**src/rtl/multi_cycle_controller_pkg.sv**
```systemverilog
// rtl/multi_cycle_controller_pkg.sv - shared encodings for the multi-cycle controller
package multi_cycle_controller_pkg;

  // Controller phases; every instruction starts in S_FETCH
  typedef enum logic [2:0] {
    S_FETCH     = 3'd0,
    S_DECODE    = 3'd1,
    S_EXECUTE   = 3'd2,
    S_MEM       = 3'd3,
    S_WRITEBACK = 3'd4
  } state_t;

  // Instruction type lives in op[5:3]; op[2:0] is the function / ALU code
  localparam logic [2:0] TYPE_REG   = 3'b000;
  localparam logic [2:0] TYPE_IMM   = 3'b001;
  localparam logic [2:0] TYPE_SHIFT = 3'b100;
  localparam logic [2:0] TYPE_MEM   = 3'b101;
  localparam logic [2:0] TYPE_JCOND = 3'b110;
  localparam logic [2:0] TYPE_JMP   = 3'b111;

  // Function codes within the memory type
  localparam logic [2:0] LDM_FN = 3'b000;
  localparam logic [2:0] STM_FN = 3'b001;

  localparam logic [2:0] ALU_ADD = 3'b000;

  localparam logic [1:0] PC_SRC_PLUS1  = 2'b00;
  localparam logic [1:0] PC_SRC_OFFSET = 2'b01;
  localparam logic [1:0] PC_SRC_CONST  = 2'b10;

  localparam logic [1:0] RF_IN_ALU   = 2'b00;
  localparam logic [1:0] RF_IN_MEM   = 2'b01;
  localparam logic [1:0] RF_IN_SHIFT = 2'b10;

  // One-hot opcode class bit positions
  localparam int CLS_JMP    = 0;
  localparam int CLS_JCOND  = 1;
  localparam int CLS_STM    = 2;
  localparam int CLS_LDM    = 3;
  localparam int CLS_MEMNOP = 4;
  localparam int CLS_SHIFT  = 5;
  localparam int CLS_IMM    = 6;
  localparam int CLS_REG    = 7;
  localparam int CLS_NOP    = 8;
  localparam int CLS_W      = 9;

  typedef logic [CLS_W-1:0] op_class_t;

endpackage

```
**src/rtl/multi_cycle_controller_if.sv**
```systemverilog
// rtl/multi_cycle_controller_if.sv - controller to datapath/memory signal bundle
interface multi_cycle_controller_if;
  logic [5:0] mem_rdata_op;
  logic       cond_flag;
  logic       mem_ready;
  logic       mem_req;
  logic       mem_we;
  logic       mem_addr_sel;
  logic       IR_write;
  logic       PC_write;
  logic [1:0] PC_src;
  logic [2:0] ALU_op;
  logic       ALU_src;
  logic [1:0] RF_in_sel;
  logic       RF_write;
  logic       RF_dst_r2;
  logic       RF_rd2_rd;
  logic       instr_done;

  modport master (
    input  mem_rdata_op, cond_flag, mem_ready,
    output mem_req, mem_we, mem_addr_sel, IR_write, PC_write, PC_src,
           ALU_op, ALU_src, RF_in_sel, RF_write, RF_dst_r2, RF_rd2_rd, instr_done
  );

  modport slave (
    output mem_rdata_op, cond_flag, mem_ready,
    input  mem_req, mem_we, mem_addr_sel, IR_write, PC_write, PC_src,
           ALU_op, ALU_src, RF_in_sel, RF_write, RF_dst_r2, RF_rd2_rd, instr_done
  );
endinterface

```
**src/rtl/multi_cycle_controller_opcode_decoder.sv**
```systemverilog
// rtl/multi_cycle_controller_opcode_decoder.sv - combinational opcode classifier
module opcode_decoder
  import multi_cycle_controller_pkg::*;
(
  input  logic [5:0] op_i,
  output op_class_t  cls_o
);

  // Priority chain keeps the class one-hot even if type fields ever overlap
  always_comb begin
    cls_o = '0;
    if (op_i[5:3] == TYPE_JMP) begin
      cls_o[CLS_JMP] = 1'b1;
    end else if (op_i[5:3] == TYPE_JCOND) begin
      cls_o[CLS_JCOND] = 1'b1;
    end else if (op_i[5:3] == TYPE_MEM) begin
      if (op_i[2:0] == STM_FN)      cls_o[CLS_STM]    = 1'b1;
      else if (op_i[2:0] == LDM_FN) cls_o[CLS_LDM]    = 1'b1;
      else                          cls_o[CLS_MEMNOP] = 1'b1;
    end else if (op_i[5:3] == TYPE_SHIFT) begin
      cls_o[CLS_SHIFT] = 1'b1;
    end else if (op_i[5:3] == TYPE_IMM) begin
      cls_o[CLS_IMM] = 1'b1;
    end else if (op_i[5:3] == TYPE_REG) begin
      cls_o[CLS_REG] = 1'b1;
    end else begin
      cls_o[CLS_NOP] = 1'b1;
    end
  end

endmodule

```
**src/rtl/multi_cycle_controller.sv**
```systemverilog
// rtl/multi_cycle_controller.sv - five-phase multi-cycle CPU control FSM
module multi_cycle_controller
  import multi_cycle_controller_pkg::*;
(
  input  logic                     clk,
  input  logic                     rst,
  multi_cycle_controller_if.master ctl
);

  state_t     state_q, state_d;
  logic [5:0] op_q, op_d;
  op_class_t  cls;
  logic       is_mem;

  opcode_decoder u_opcode_decoder (
    .op_i  (op_q),
    .cls_o (cls)
  );

  assign is_mem = cls[CLS_STM] | cls[CLS_LDM] | cls[CLS_MEMNOP];

  // Phase and latched opcode registers
  always_ff @(posedge clk or posedge rst) begin
    if (rst) begin
      state_q <= S_FETCH;
      op_q    <= '0;
    end else begin
      state_q <= state_d;
      op_q    <= op_d;
    end
  end

  // Next phase and control outputs; rst masks every output so a held or
  // mid-instruction reset never leaks a memory request or register write
  always_comb begin
    state_d          = state_q;
    op_d             = op_q;
    ctl.mem_req      = 1'b0;
    ctl.mem_we       = 1'b0;
    ctl.mem_addr_sel = 1'b0;
    ctl.IR_write     = 1'b0;
    ctl.PC_write     = 1'b0;
    ctl.PC_src       = PC_SRC_PLUS1;
    ctl.ALU_op       = '0;
    ctl.ALU_src      = 1'b0;
    ctl.RF_in_sel    = RF_IN_ALU;
    ctl.RF_write     = 1'b0;
    ctl.RF_dst_r2    = 1'b0;
    ctl.RF_rd2_rd    = 1'b0;
    ctl.instr_done   = 1'b0;

    if (!rst) begin
      case (state_q)
        S_FETCH: begin
          ctl.mem_req = 1'b1;
          if (ctl.mem_ready) begin
            ctl.IR_write = 1'b1;
            op_d         = ctl.mem_rdata_op;
            state_d      = S_DECODE;
          end
        end

        S_DECODE: begin
          ctl.RF_rd2_rd = cls[CLS_STM];
          state_d       = S_EXECUTE;
        end

        S_EXECUTE: begin
          if (cls[CLS_JMP]) begin
            ctl.PC_write   = 1'b1;
            ctl.PC_src     = PC_SRC_CONST;
            ctl.instr_done = 1'b1;
            state_d        = S_FETCH;
          end else if (cls[CLS_JCOND]) begin
            ctl.PC_write   = 1'b1;
            ctl.PC_src     = ctl.cond_flag ? PC_SRC_OFFSET : PC_SRC_PLUS1;
            ctl.instr_done = 1'b1;
            state_d        = S_FETCH;
          end else if (is_mem) begin
            // Effective address is base register plus constant offset
            ctl.ALU_op  = ALU_ADD;
            ctl.ALU_src = 1'b1;
            state_d     = S_MEM;
          end else if (cls[CLS_SHIFT]) begin
            state_d = S_WRITEBACK;
          end else if (cls[CLS_IMM]) begin
            ctl.ALU_op  = op_q[2:0];
            ctl.ALU_src = 1'b1;
            state_d     = S_WRITEBACK;
          end else if (cls[CLS_REG]) begin
            ctl.ALU_op = op_q[2:0];
            state_d    = S_WRITEBACK;
          end else begin
            ctl.PC_write   = 1'b1;
            ctl.instr_done = 1'b1;
            state_d        = S_FETCH;
          end
        end

        S_MEM: begin
          ctl.mem_req      = 1'b1;
          ctl.mem_addr_sel = 1'b1;
          ctl.ALU_src      = 1'b1;
          ctl.mem_we       = cls[CLS_STM];
          ctl.RF_rd2_rd    = cls[CLS_STM];
          if (ctl.mem_ready) begin
            if (cls[CLS_LDM]) begin
              state_d = S_WRITEBACK;
            end else begin
              ctl.PC_write   = 1'b1;
              ctl.instr_done = 1'b1;
              state_d        = S_FETCH;
            end
          end
        end

        S_WRITEBACK: begin
          ctl.RF_write   = 1'b1;
          ctl.PC_write   = 1'b1;
          ctl.instr_done = 1'b1;
          if (cls[CLS_SHIFT]) begin
            ctl.RF_in_sel = RF_IN_SHIFT;
          end else if (cls[CLS_LDM]) begin
            ctl.RF_in_sel = RF_IN_MEM;
            ctl.RF_dst_r2 = 1'b1;
          end
          state_d = S_FETCH;
        end

        default: state_d = S_FETCH;
      endcase
    end
  end

endmodule

```
**src/flat_wrapper.sv**
```systemverilog
// flat-port wrapper written by rule: the top's interface ports become plain ports
module multi_cycle_controller_flat import multi_cycle_controller_pkg::*;
  (clk, rst, ctl_mem_rdata_op, ctl_cond_flag, ctl_mem_ready, ctl_mem_req, ctl_mem_we, ctl_mem_addr_sel, ctl_IR_write, ctl_PC_write, ctl_PC_src, ctl_ALU_op, ctl_ALU_src, ctl_RF_in_sel, ctl_RF_write, ctl_RF_dst_r2, ctl_RF_rd2_rd, ctl_instr_done);
  multi_cycle_controller_if ctl_i ();
  input  logic clk;
  input  logic rst;
  input wire logic [$bits(ctl_i.mem_rdata_op)-1:0] ctl_mem_rdata_op;
  input wire logic [$bits(ctl_i.cond_flag)-1:0] ctl_cond_flag;
  input wire logic [$bits(ctl_i.mem_ready)-1:0] ctl_mem_ready;
  output wire logic [$bits(ctl_i.mem_req)-1:0] ctl_mem_req;
  output wire logic [$bits(ctl_i.mem_we)-1:0] ctl_mem_we;
  output wire logic [$bits(ctl_i.mem_addr_sel)-1:0] ctl_mem_addr_sel;
  output wire logic [$bits(ctl_i.IR_write)-1:0] ctl_IR_write;
  output wire logic [$bits(ctl_i.PC_write)-1:0] ctl_PC_write;
  output wire logic [$bits(ctl_i.PC_src)-1:0] ctl_PC_src;
  output wire logic [$bits(ctl_i.ALU_op)-1:0] ctl_ALU_op;
  output wire logic [$bits(ctl_i.ALU_src)-1:0] ctl_ALU_src;
  output wire logic [$bits(ctl_i.RF_in_sel)-1:0] ctl_RF_in_sel;
  output wire logic [$bits(ctl_i.RF_write)-1:0] ctl_RF_write;
  output wire logic [$bits(ctl_i.RF_dst_r2)-1:0] ctl_RF_dst_r2;
  output wire logic [$bits(ctl_i.RF_rd2_rd)-1:0] ctl_RF_rd2_rd;
  output wire logic [$bits(ctl_i.instr_done)-1:0] ctl_instr_done;
  assign ctl_i.mem_rdata_op = ctl_mem_rdata_op;
  assign ctl_i.cond_flag = ctl_cond_flag;
  assign ctl_i.mem_ready = ctl_mem_ready;
  assign ctl_mem_req = ctl_i.mem_req;
  assign ctl_mem_we = ctl_i.mem_we;
  assign ctl_mem_addr_sel = ctl_i.mem_addr_sel;
  assign ctl_IR_write = ctl_i.IR_write;
  assign ctl_PC_write = ctl_i.PC_write;
  assign ctl_PC_src = ctl_i.PC_src;
  assign ctl_ALU_op = ctl_i.ALU_op;
  assign ctl_ALU_src = ctl_i.ALU_src;
  assign ctl_RF_in_sel = ctl_i.RF_in_sel;
  assign ctl_RF_write = ctl_i.RF_write;
  assign ctl_RF_dst_r2 = ctl_i.RF_dst_r2;
  assign ctl_RF_rd2_rd = ctl_i.RF_rd2_rd;
  assign ctl_instr_done = ctl_i.instr_done;
  multi_cycle_controller u_core (.clk(clk), .rst(rst), .ctl(ctl_i));
endmodule
```
**config.mk**
```make
export PLATFORM = ihp-sg13g2
export DESIGN_NAME = multi_cycle_controller_flat
export DESIGN_NICKNAME = d
export VERILOG_FILES = /design/src/rtl/multi_cycle_controller_pkg.sv /design/src/rtl/multi_cycle_controller_if.sv /design/src/rtl/multi_cycle_controller_opcode_decoder.sv /design/src/rtl/multi_cycle_controller.sv /design/src/flat_wrapper.sv
export SDC_FILE = /design/constraint.sdc
export NUM_CORES = 1
export LEC_CHECK = 0
export BUFFER_PORTS_ARGS = -buffer_cell sg13g2_buf_2
export CAP_MARGIN = 20
export CORE_AREA = 35 35 98 101
export DETAILED_ROUTE_END_ITERATION = 6
export DIE_AREA = 0 0 133 136
export GPL_ROUTABILITY_DRIVEN = 0
export PLACE_DENSITY_LB_ADDON = 0.25
export SETUP_SLACK_MARGIN = 0.05
export SLEW_MARGIN = 20
export SYNTH_ARGS = -nofsm -noshare
export SYNTH_HDL_FRONTEND = slang
export SYNTH_SLANG_ARGS = --single-unit
```
**constraint.sdc**
```tcl
create_clock -name clk -period 1 [get_ports clk]
set_input_delay 0.05 -clock clk [delete_from_list [all_inputs] [get_ports clk]]
set_output_delay 0.05 -clock clk [all_outputs]
set_load 0.03 [all_outputs]
```
==> After elaboration in Yosys (flattened, before gate mapping) <==
Index checks and enable logic that the tools add are counted.
{ "totals": {"ff_bits": 9, "inputBits": 10, "wordCells": 100} }
{ "classes": {"eq_ne": 12, "muxes": 76, "n_bitwise": 3, "n_reduce_logical": 7} }
{ "op_table": {"columns": ["op", "count"], "rows": [
  ["$mux W3", 19],
  ["$mux W1", 43],
  ["$mux W2", 9],
  ["$eq A3 B3 Y1 const B", 5],
  ["$pmux W3 S4", 1],
  ["$eq A3 B1 Y1 const B", 3],
  ["$logic_not A3 Y1", 3],
  ["$mux W7", 1],
  ["$eq A3 B2 Y1 const B", 2],
  ["$mux W6", 1],
  ["$reduce_and A3 Y1", 2],
  ["$ne A2 B2 Y1 const B", 2],
  ["$reduce_or A2 Y1", 2],
  ["$pmux W1 S3", 1],
  ["$or A1 B1 Y1", 2],
  ["$pmux W1 S2", 1],
  ["$not A1 Y1", 1]
]} }

==> Depth between registers and ports, before layout <==
Gate-level depths: netlist of the first run.
{ "depth": {"depth_word": 15, "mapped_depth": 6, "ltp_nobuf": 4} }

==> Modules after synthesis <==
A second synthesis of the first run with hierarchy kept.
{ "unflattened": {"hier_cells": 89, "area_unflattened_um2": 1219.2} }
{ "modules_own_cells": {"columns": ["mod", "instances", "cells_each", "area_per_inst_um2", "seq_area_each_um2"], "rows": [
  ["multi_cycle_controller", 1, 74, 1095.9, 440.9],
  ["opcode_decoder", 1, 15, 123.4, 0.0]
]} }

==> Worst setup path before layout of the first run <==
Ideal clock, no wire load.
{ "synth_path": {"path_type": "register -> output", "start": "register u_core.state_q[0]", "end": "output port ctl_instr_done", "t_arrival_ns": 1.136, "setup_slack_ns": -0.186, "stages_incl_launch_ff": 7, "path_buffers": 2, "path_cell_list": "dfrbpq_1 > buf_16 > inv_1 > nor4_2 > nand3b_1 > nand3_1 > buf_1"} }
{ "synth_between": {"elab_chain_cells": 3, "word_cells_on_any_way": 5, "cone_classes": "eq/ne: 3; mux: 2"} }
{ "synth_rtl": {"columns": ["item", "line_no", "text"], "rows": [
  ["start: declaration", "multi_cycle_controller.sv:10", "state_t state_q, state_d;"],
  ["start signal: assignment", "multi_cycle_controller.sv:28", "state_q <= state_d;"],
  ["$eq A3 B3 Y1 / $eq A3 B2 Y1 (equally long branches)", null, null],
  ["$pmux W1 S3 (*)", null, null],
  ["$mux W1 (*)", null, null],
  ["end: declaration", "flat_wrapper.sv:22", "output wire logic [$bits(ctl_i.instr_done)-1:0] ctl_instr_done;"]
]} }
Mark *: on every way between the ends. The rest lies on a longest branch, timed or not.

==> Worst setup path after layout of the first run <==
{ "layout_path": {"start": "register u_core.state_q[0]", "end": "register u_core.op_q[0]"} }
{ "layout_between": {"elab_chain_cells": 2} }
{ "layout_rtl": {"columns": ["item", "line_no", "text"], "rows": [
  ["$logic_not A3 Y1", "multi_cycle_controller.sv:53", "case (state_q)"],
  ["$reduce_and A3 Y1 (no line)", null, null],
  ["end signal: assignment", "multi_cycle_controller.sv:29", "op_q <= op_d;"],
  ["end: declaration", "multi_cycle_controller.sv:11", "logic [5:0] op_q, op_d;"]
]} }
Every way passes these cells.
A chain may end at the register's enable or synchronous reset.

==> impl_metrics.csv, run 1 <==
group,metric,value,unit
status,status,"complete, but fails checks",
status,violations,"setup timing",
min_path,min_to,"u_core.op_q[5]",
clocking,cts-root-buf,"buf_2",
route,avgRoutedWirePerCell,28.9,um
global_route,antenna_found_initial,0,
finish,drive_gt1_share,49.2,%
clocking,cts_num_sinks,9,
min_path,whs_path_depth,2,
timing,fanout_violations,0,
die,die_area,18100,sq um
logic_synthesis,ys.warnings.count,1,
power_and_ir_drop,powerDensity,1110,nW/um^2
min_path,min_path_type,"primary input to flip-flop",
global_route,grt_pass1_vias,643,
worst_setup_path,timing.rr.end,"u_core.op_q[0]",
worst_setup_path,r2r_start,"u_core.state_q[0]",
timing,whs,0.0638,ns
clocking,clock_latency,0.17,ns
power_and_ir_drop,power,2030,uW
place,dp.cells,102,
worst_setup_path,end_kind,"flip-flop",
die,die_h,136,um
finish,fin_nets,141,
clocking,clk_path_buf_depth,2,
global_route,grt_overflow_total,0,
timing,fin_ws,-0.0406,ns
timing,fin_skew,0.0110,ns
timing,min_period,1.04,ns
route,drtIter0Drc,15,
worst_setup_path,arrival,1.09,ns
clocking,cts.htree.levels,1,
global_route,grt_max_degree,8,
logic_synthesis,synth_top_area_cell,"dfrbpq_1",
finish,area_delta_synth_final,61.4,%
logic_synthesis,synth_top_area_share,39.1,%
place,pre_cts_ws,0.0768,ns
global_route,grt_first_pass_wirelength,4850,um
route,final_antenna_net_count,0,
worst_setup_path,reg2regPathDepth,6,
worst_setup_path,start_kind,"flip-flop",
die,num_rows,16,
logic_synthesis,syn_nets,83,
route,drc,0,
global_route,grtUsageTotal,2.57,%
worst_setup_path,crit_required,1.05,ns
logic_synthesis,synth_area_per_cell,15.5,sq um
worst_setup_path,critPathKind,"flip-flop to flip-flop",
logic_synthesis,synth-seq-cells,9,
clocking,cts_tree,"done",
route,viasPerCell,5.16,
logic_synthesis,ys_seq_area_share,39.1,%
finish,mostFrequentLayoutCell,"buf_1",
logic_synthesis,syn-cell-area,1130,sq um
logic_synthesis,syn_inst,73,
timing,slew_headroom,92.3,%
die,ioPinCount,27,
power_and_ir_drop,p_leak,0.134,uW
place,hpwlAfterDp,2620,um
logic_synthesis,ys_types,23,
min_path,worstHoldStart,"ctl_mem_rdata_op[5]",
logic_synthesis,netlist_top_cells_area,"dfrbpq_1 (39%), mux2_1 (11%), o21ai_1 (4.8%), nor2_1 (4.5%), buf_16 (4.0%)",
die,die_w,133,um
place,portBuffers,26,
timing,rsz0062_at_grt,"yes",
finish,diodes,0,
worst_setup_path,crit_fanout,5,
die,nWellTaps,0,
finish,stdcell_count,130,
timing,slew_viol_final,0,
die,design.core.area,3800,sq um
timing,finalCritPeriodShare,104,%
worst_setup_path,r2r_slack,-0.04,ns
timing,setup_viol,13,
finish,mostFrequentLayoutCells,"buf_1 (23), buf_2 (22), buf_8 (9), mux2_1 (7), dfrbpq_2 (7)",
route,firstDrtPassIters,4,
timing,worstMarginPinSlew,0.193,ns
run,maxCapViolCount,0,
timing,fmax,0.961,GHz
route,routed_wl,3750,um
die,initial_core_util,29.7,%
route,vias,671,
timing,finalHoldViolations,0,
power_and_ir_drop,ir_drop,10000,uV
clocking,clkTransAtPathRegs,0.07,ns
clocking,numCtsBuffers,3,
## where the power goes
group	total [uW]	internal, uW	switching [uW]
clock	151	62.8	87.7
sequential	868	742	126
combinational	1010	495	516
## metal layers
| metal | vias up | routed length [um] | share of wire [%] | global-route usage (%) |
|---|---|---|---|---|
| Metal1 | 370 | - | - | - |
| Metal4 | 0 | 86 | 2.3 | 0 |
| Metal2 | 285 | 2170 | 58 | 6.39 |
| Metal3 | 16 | 1500 | 40 | 4.14 |
| Metal5 | - | 0 | 0 | 0 |
## critical path: stages, from the launching register on
cell and delay (ns):
dfrbpq_2 0.24, buf_1 0.09, nor3_2 0.10, nand3b_1 0.15, buf_8 0.12, buf_1 0.09, mux2_1 0.13
## flip-flops by register name (all words and copies together) (netlist names)
signal,flops
u_core.op_q,6
u_core.state_q,3
## stage by stage
| stage | setup TNS (ns) | utilization [%] | instance area (sq um) |
|---|---|---|---|
| global placement | 0 | 36.1 | 1370 |
| finish | -0.262 | 47.9 | 1820 |
| detailed placement | 0 | 36.1 | 1370 |
| global route | -1.16 | 47.9 | 1820 |
| floorplan | -0.0443 | - | 1160 |
| CTS | 0 | 42.4 | 1610 |
## worst max-delay path by stage
stage | cells past startpoint | endpoint | start
finish | 6 | u_core.op_q[0] | u_core.state_q[0]
global route | 5 | ctl_ALU_op[2] | u_core.state_q[2]
CTS | 5 | ctl_ALU_op[1] | u_core.state_q[2]
detailed placement | 5 | ctl_ALU_op[1] | u_core.state_q[2]
global placement | 5 | ctl_ALU_op[1] | u_core.state_q[2]
floorplan | 5 | ctl_instr_done | u_core.state_q[1]
## area by class of cell
cell class	count	area [sq um]
fillers	251	1980
multi-input cells	52	624
flip-flops and latches	9	454
inverters	8	72.6
clock inverters	1	5.44
repair buffers	57	639
clock buffers	3	27.2
## cells in the mapped netlist
master and count:
dfrbpq_1 9, inv_1 8, mux2_1 7, nor2_1 7, o21ai_1 6, nor3_1 5
and2_1 4, nand2_1 4, nand2b_1 3, a21oi_1 2, buf_1 2, nand3_1 2
nand3b_1 2, nand4_1 2, nor4_2 2, a22oi_1 1, buf_16 1, buf_4 1
nor2_2 1, nor3_2 1, nor4_1 1, or2_1 1, xor2_1 1
## timing repair
| action | CTS | global route |
|---|---|---|
| gates resized for setup | 23 | 25 |
| hold buffers | 0 | 0 |
| setup buffers | 12 | 12 |
| pin swaps | 10 | 7 |
| endpoints found under the setup margin | 15 | 16 |
## kinds of logic (layout without fill, tap and decap cells)
group | count (synthesis) | count (layout) | share of synthesized area (%)
compound gates | 9 | 9 | 7.39
buf+inv | 12 | 69 | 10.5
simple gates | 35 | 35 | 30.5
mux | 7 | 7 | 11.3
xor+xnor | 1 | 1 | 1.29
flops | 9 | 9 | 39.1
Note: power is estimated with default switching activity, not from simulation.
==> run 2, diff against run 1 <==
==> constraint.sdc (replaced) <==
create_clock -name clk -period 1.26 [get_ports clk]
set_input_delay 0.063 -clock clk [delete_from_list [all_inputs] [get_ports clk]]
set_output_delay 0.063 -clock clk [all_outputs]
set_load 0.03 [all_outputs]
==> impl_metrics.csv, run 2 (synthesis gave the netlist of run 1 again) <==
group,metric,value,unit
status,status,"finished, final reports clean",
finish,regArea,441,sq um
global_route,antenna_found_initial,0,
die,die_w,133,um
clocking,cts.htree.levels,1,
power_and_ir_drop,ir_drop,5110,uV
die,num_rows,16,
finish,mostFrequentLayoutCell,"buf_2",
finish,drive_gt1_share,35.0,%
clocking,cts_num_sinks,9,
route,avgRoutedWirePerCell,29.1,um
die,die_area,18100,sq um
timing,fin_skew,0.00140,ns
finish,area_delta_synth_final,21.2,%
place,pre_cts_ws,0.247,ns
timing,tns,0,ns
finish,largest-register,"u_core.op_q",
die,die_h,136,um
timing,fmax,0.880,GHz
worst_setup_path,cp.depth,5,
timing,setup_viol,0,
global_route,grt_first_pass_wirelength,4280,um
finish,multiInputGateArea,584,sq um
global_route,grtUsageTotal,2.28,%
power_and_ir_drop,powerDensity,939,nW/um^2
finish,fin_nets,114,
worst_setup_path,r2r_slack,0.29,ns
timing,worstMarginPinSlew,0.212,ns
worst_setup_path,crit_slowest_cell,"dfrbpq_1",
route,firstDrtPassIters,2,
worst_setup_path,slowest_delay,0.23,ns
timing,min_period,1.14,ns
global_route,grt_overflow_total,0,
timing,slew_viol_final,0,
run,maxCapViolCount,0,
timing,finalCritPeriodShare,90.1,%
die,ioPinCount,27,
clocking,clock_latency,0.15,ns
clocking,clkTransAtPathRegs,0.05,ns
route,viasPerCell,5.68,
worst_setup_path,start_kind,"flip-flop",
route,vias,585,
worst_setup_path,crit_fanout,6,
worst_setup_path,critPathKind,"flip-flop to output pin",
timing,fanout_violations,0,
place,hpwlAfterDp,2550,um
worst_setup_path,crit_family,"simple AND/OR/NAND/NOR gates",
route,drc,0,
clocking,clk_path_buf_depth,2,
worst_setup_path,critPathLaunch,"u_core.op_q[5]",
global_route,grt_max_degree,9,
finish,diodes,0,
worst_setup_path,r2r_start,"u_core.state_q[1]",
clocking,cts-root-buf,"buf_2",
worst_setup_path,crit_buf_inv,1,
power_and_ir_drop,power,1280,uW
worst_setup_path,reg2regPathDepth,4,
timing,finalHoldViolations,0,
global_route,grt_pass1_vias,582,
die,initial_core_util,29.7,%
route,final_antenna_net_count,0,
power_and_ir_drop,p_leak,0.156,uW
worst_setup_path,endpoint,"ctl_instr_done",
timing,slew_headroom,91.5,%
finish,nFillCells,261,
timing,fin_ws,0.124,ns
place,portBuffers,26,
finish,largestRegisters,"u_core.op_q: 6 flops, u_core.state_q: 3 flops",
worst_setup_path,end_kind,"output pin",
die,design.core.area,3800,sq um
clocking,cts-hold-fix-buffers,0,
finish,mostFrequentLayoutCells,"buf_2 (29), dfrbpq_1 (9), inv_1 (8), mux2_1 (7), nor2_1 (7)",
die,nWellTaps,0,
route,routed_wl,3000,um
worst_setup_path,crit_chain,"nand2_2 -> nor4_2 -> nand3b_1 -> nand3_1 -> buf_2",
finish,largest_reg_flops,6,
timing,rsz0062_at_grt,"yes",
worst_setup_path,crit_required,1.20,ns
worst_setup_path,arrival,1.07,ns
route,drtIter0Drc,25,
min_path,min_path_type,"primary input to flip-flop",
clocking,numCtsBuffers,3,
worst_setup_path,timing.rr.end,"u_core.op_q[5]",
clocking,cts_tree,"done",
run 2: changes by cell type in the layout (fill, tap and decap cells not counted), moves of 3 or more:
cell      change
buf_1        -19
buf_8         -9
buf_2         +7
dfrbpq_1      +7
dfrbpq_2      -7
buf_4         -6
inv_1         +5
nor3_1        +3
nor3_2        -3
run 2: final cells by class:
cell class                      count  share of cell area, %
Clock inverter                      1                  0.398
Clock buffer                        3                   1.99
Inverter                            8                   3.32
Multi-Input combinational cell     52                   42.7
Sequential cell                     9                   32.2
Timing Repair Buffer               30                   19.4
run 2: power breakdown:
group	switching (uW)	internal, uW
clock network	59.3	49.6
registers	125	570
logic	266	215
total	450	834
run 2: worst min path at each step:
stage               slack (ns)                 to  cells past startpoint           startpoint
floorplan                 0.16  u_core.state_q[2]                      2                  rst
global placement          0.26     u_core.op_q[3]                      2  ctl_mem_rdata_op[3]
detailed placement        0.26     u_core.op_q[1]                      2  ctl_mem_rdata_op[1]
CTS                       0.09     u_core.op_q[1]                      2  ctl_mem_rdata_op[1]
global route              0.08     u_core.op_q[1]                      2  ctl_mem_rdata_op[1]
finish                    0.09     u_core.op_q[3]                      2  ctl_mem_rdata_op[3]
run 2: worst register-to-register path, stage delays in order (launching register included):
cell and delay, ns:
dfrbpq_1 0.27, nor3_2 0.13, nand3b_1 0.10, buf_1 0.18
mux2_1 0.18
run 2: through the flow:
step	util [%]	std cells	hold slack (ns)	area, sq um
global route	36.0	103	0.0804	1370
finish	36.0	103	0.0940	1370
global placement	34.7	99	0.256	1320
CTS	35.5	103	0.0874	1350
detailed placement	34.7	99	0.259	1320
floorplan	-	73	0.162	1130
run 2: layer usage:
metal / vias up / track usage (%) / routed length [um]
Metal1: 312 / - / -
Metal2: 271 / 5.65 / 1780
Metal3: 2 / 3.69 / 1210
Metal4: 0 / 0 / 7
Metal5: - / 0 / 0
run 2: repair_timing:
item	in CTS	in global routing
resized for setup	0	3
setup buffers	0	0
setup endpoints to repair	0	7
hold endpoints to repair	0	0
==> run 3, diff against run 2 <==
--- a/config.mk
+++ b/config.mk
@@ -8,6 +8,7 @@
 export BUFFER_PORTS_ARGS = -buffer_cell sg13g2_buf_2
 export CAP_MARGIN = 20
 export CORE_AREA = 35 35 98 101
+export CTS_BUF_LIST = sg13g2_buf_16
 export DETAILED_ROUTE_END_ITERATION = 6
 export DIE_AREA = 0 0 133 136
 export GPL_ROUTABILITY_DRIVEN = 0
==> impl_metrics.csv, run 3 (synthesis gave the netlist of run 1 again) <==
group,metric,value,unit
global_route,grt_pass1_vias,582,
die,die_h,136,um
finish,fin_nets,114,
global_route,antenna_found_initial,0,
timing,finalHoldViolations,0,
power_and_ir_drop,ir_drop,4940,uV
min_path,min_path_type,"primary input to flip-flop",
die,die_area,18100,sq um
power_and_ir_drop,p_leak,0.153,uW
die,ioPinCount,27,
worst_setup_path,crit_required,1.20,ns
global_route,grt_max_degree,9,
finish,largest_reg_flops,6,
clocking,clkTransAtPathRegs,0.02,ns
power_and_ir_drop,p_int,1130,uW
clocking,cts-hold-fix-buffers,0,
timing,whs,0.137,ns
status,status,"finished, final reports clean",
clocking,cts.htree.levels,1,
clocking,cts-root-buf,"buf_16",
min_path,worstHoldStart,"ctl_mem_rdata_op[3]",
route,drtIter0Drc,19,
die,initial_core_util,29.7,%
timing,finalCritPeriodShare,88.4,%
timing,fanout_violations,0,
worst_setup_path,critPathLaunch,"u_core.state_q[2]",
finish,multiInputGateArea,573,sq um
route,drc,0,
power_and_ir_drop,pwr-share-clk,27.2,%
finish,drive_gt1_share,33.0,%
global_route,grt_overflow_total,0,
timing,fin_skew,0.000128,ns
finish,regArea,441,sq um
finish,area_delta_synth_final,29.7,%
place,hpwlAfterDp,2550,um
place,portBuffers,26,
finish,final_util,38.5,%
power_and_ir_drop,switching_share,29.6,%
route,avgRoutedWirePerCell,28.9,um
finish,largestRegisters,"u_core.op_q: 6 flops, u_core.state_q: 3 flops",
worst_setup_path,crit_fanout,7,
power_and_ir_drop,p_comb_share,29.6,%
finish,mostFrequentLayoutCells,"buf_2 (26), inv_1 (9), dfrbpq_1 (9), mux2_1 (7), nor2_1 (7)",
clocking,numCtsBuffers,3,
timing,setup_viol,0,
power_and_ir_drop,p_sw,476,uW
clocking,cts_num_sinks,9,
finish,diodes,0,
die,die_w,133,um
finish,largest-register,"u_core.op_q",
timing,rsz0062_at_grt,"yes",
die,nWellTaps,0,
clocking,postCtsSetupBuffers,0,
timing,worstMarginPinSlew,0.245,ns
finish,mostFrequentLayoutCell,"buf_2",
route,vias,585,
power_and_ir_drop,powerDensity,1100,nW/um^2
clocking,ctsResizeCount,0,
worst_setup_path,end_kind,"output pin",
timing,tns,0,ns
power_and_ir_drop,seq_power_share,43.2,%
die,num_rows,16,
timing,fmax,0.898,GHz
route,final_antenna_net_count,0,
global_route,grt_first_pass_wirelength,4280,um
route,firstDrtPassIters,3,
global_route,grtUsageTotal,2.26,%
timing,min_period,1.11,ns
worst_setup_path,start_kind,"flip-flop",
route,routed_wl,2980,um
worst_setup_path,arrival,1.05,ns
clocking,clk_path_buf_depth,2,
route,viasPerCell,5.68,
worst_setup_path,critPathKind,"flip-flop to output pin",
finish,nFillCells,257,
timing,slew_viol_final,0,
run,maxCapViolCount,0,
clocking,cts_tree,"done",
clocking,clock_latency,0.12,ns
die,design.core.area,3800,sq um
worst_setup_path,r2r_start,"u_core.state_q[1]",
timing,slew_headroom,90.2,%
-- run 3: final cells by class --
class / count / share of cell area [%]
sequential: 9 / 30.1
multi-input combinational: 52 / 39.2
inverter: 8 / 2.97
clock buffer: 3 / 9.29
clock inverter: 1 / 0.372
timing repair buffer: 30 / 18.1
-- run 3: path summary, 6_finish.rpt --
check / endpoint / slack (ns) / cells past startpoint
max: ctl_ALU_op[0] / 0.15 / 5
min: u_core.op_q[3] / 0.14 / 2
max reg2reg: u_core.op_q[5] / 0.31 / 4
min reg2reg: u_core.op_q[3] / 0.35 / 1
max in group asynchronous: u_core.op_q[3] / 0.73 / 3
min in group asynchronous: u_core.state_q[2] / 0.24 / 2
-- run 3: stage by stage --
| step | instances | setup slack [ns] | total power, uW | area [sq um] |
|---|---|---|---|---|
| after global routing | 103 | 0.0365 | 1690 | 1460 |
| after floorplan | 73 | 0.0606 | 1060 | 1130 |
| after CTS | 103 | 0.111 | 1620 | 1460 |
| after global placement | 99 | 0.237 | 1180 | 1320 |
| after detailed placement | 99 | 0.247 | 1180 | 1320 |
| final | 103 | 0.146 | 1610 | 1460 |
-- run 3: power by group through the flow --
| stage | logic (uW) | registers [uW] | clock network [uW] |
|---|---|---|---|
| 4_1_cts | 479 | 695 | 446 |
| 3_3_place_gp | 478 | 698 | 0 |
| 6_report | 476 | 696 | 439 |
| 3_5_place_dp | 477 | 698 | 0 |
| 2_1_floorplan | 409 | 654 | 0 |
| 5_1_grt | 527 | 712 | 453 |
-- run 3: per-layer routing --
layer,vias to the layer above,track usage [%],routed length (um)
Metal5,-,0,0
Metal4,0,0,3
Metal3,2,3.63,1210
Metal2,268,5.65,1770
Metal1,315,-,-
-- run 3: critical path, stage by stage (launching register included) --
cell and delay (ns):
dfrbpq_1 0.23, nor2_2 0.13, inv_1 0.08, nor4_1 0.21, and2_1 0.15, buf_2 0.12
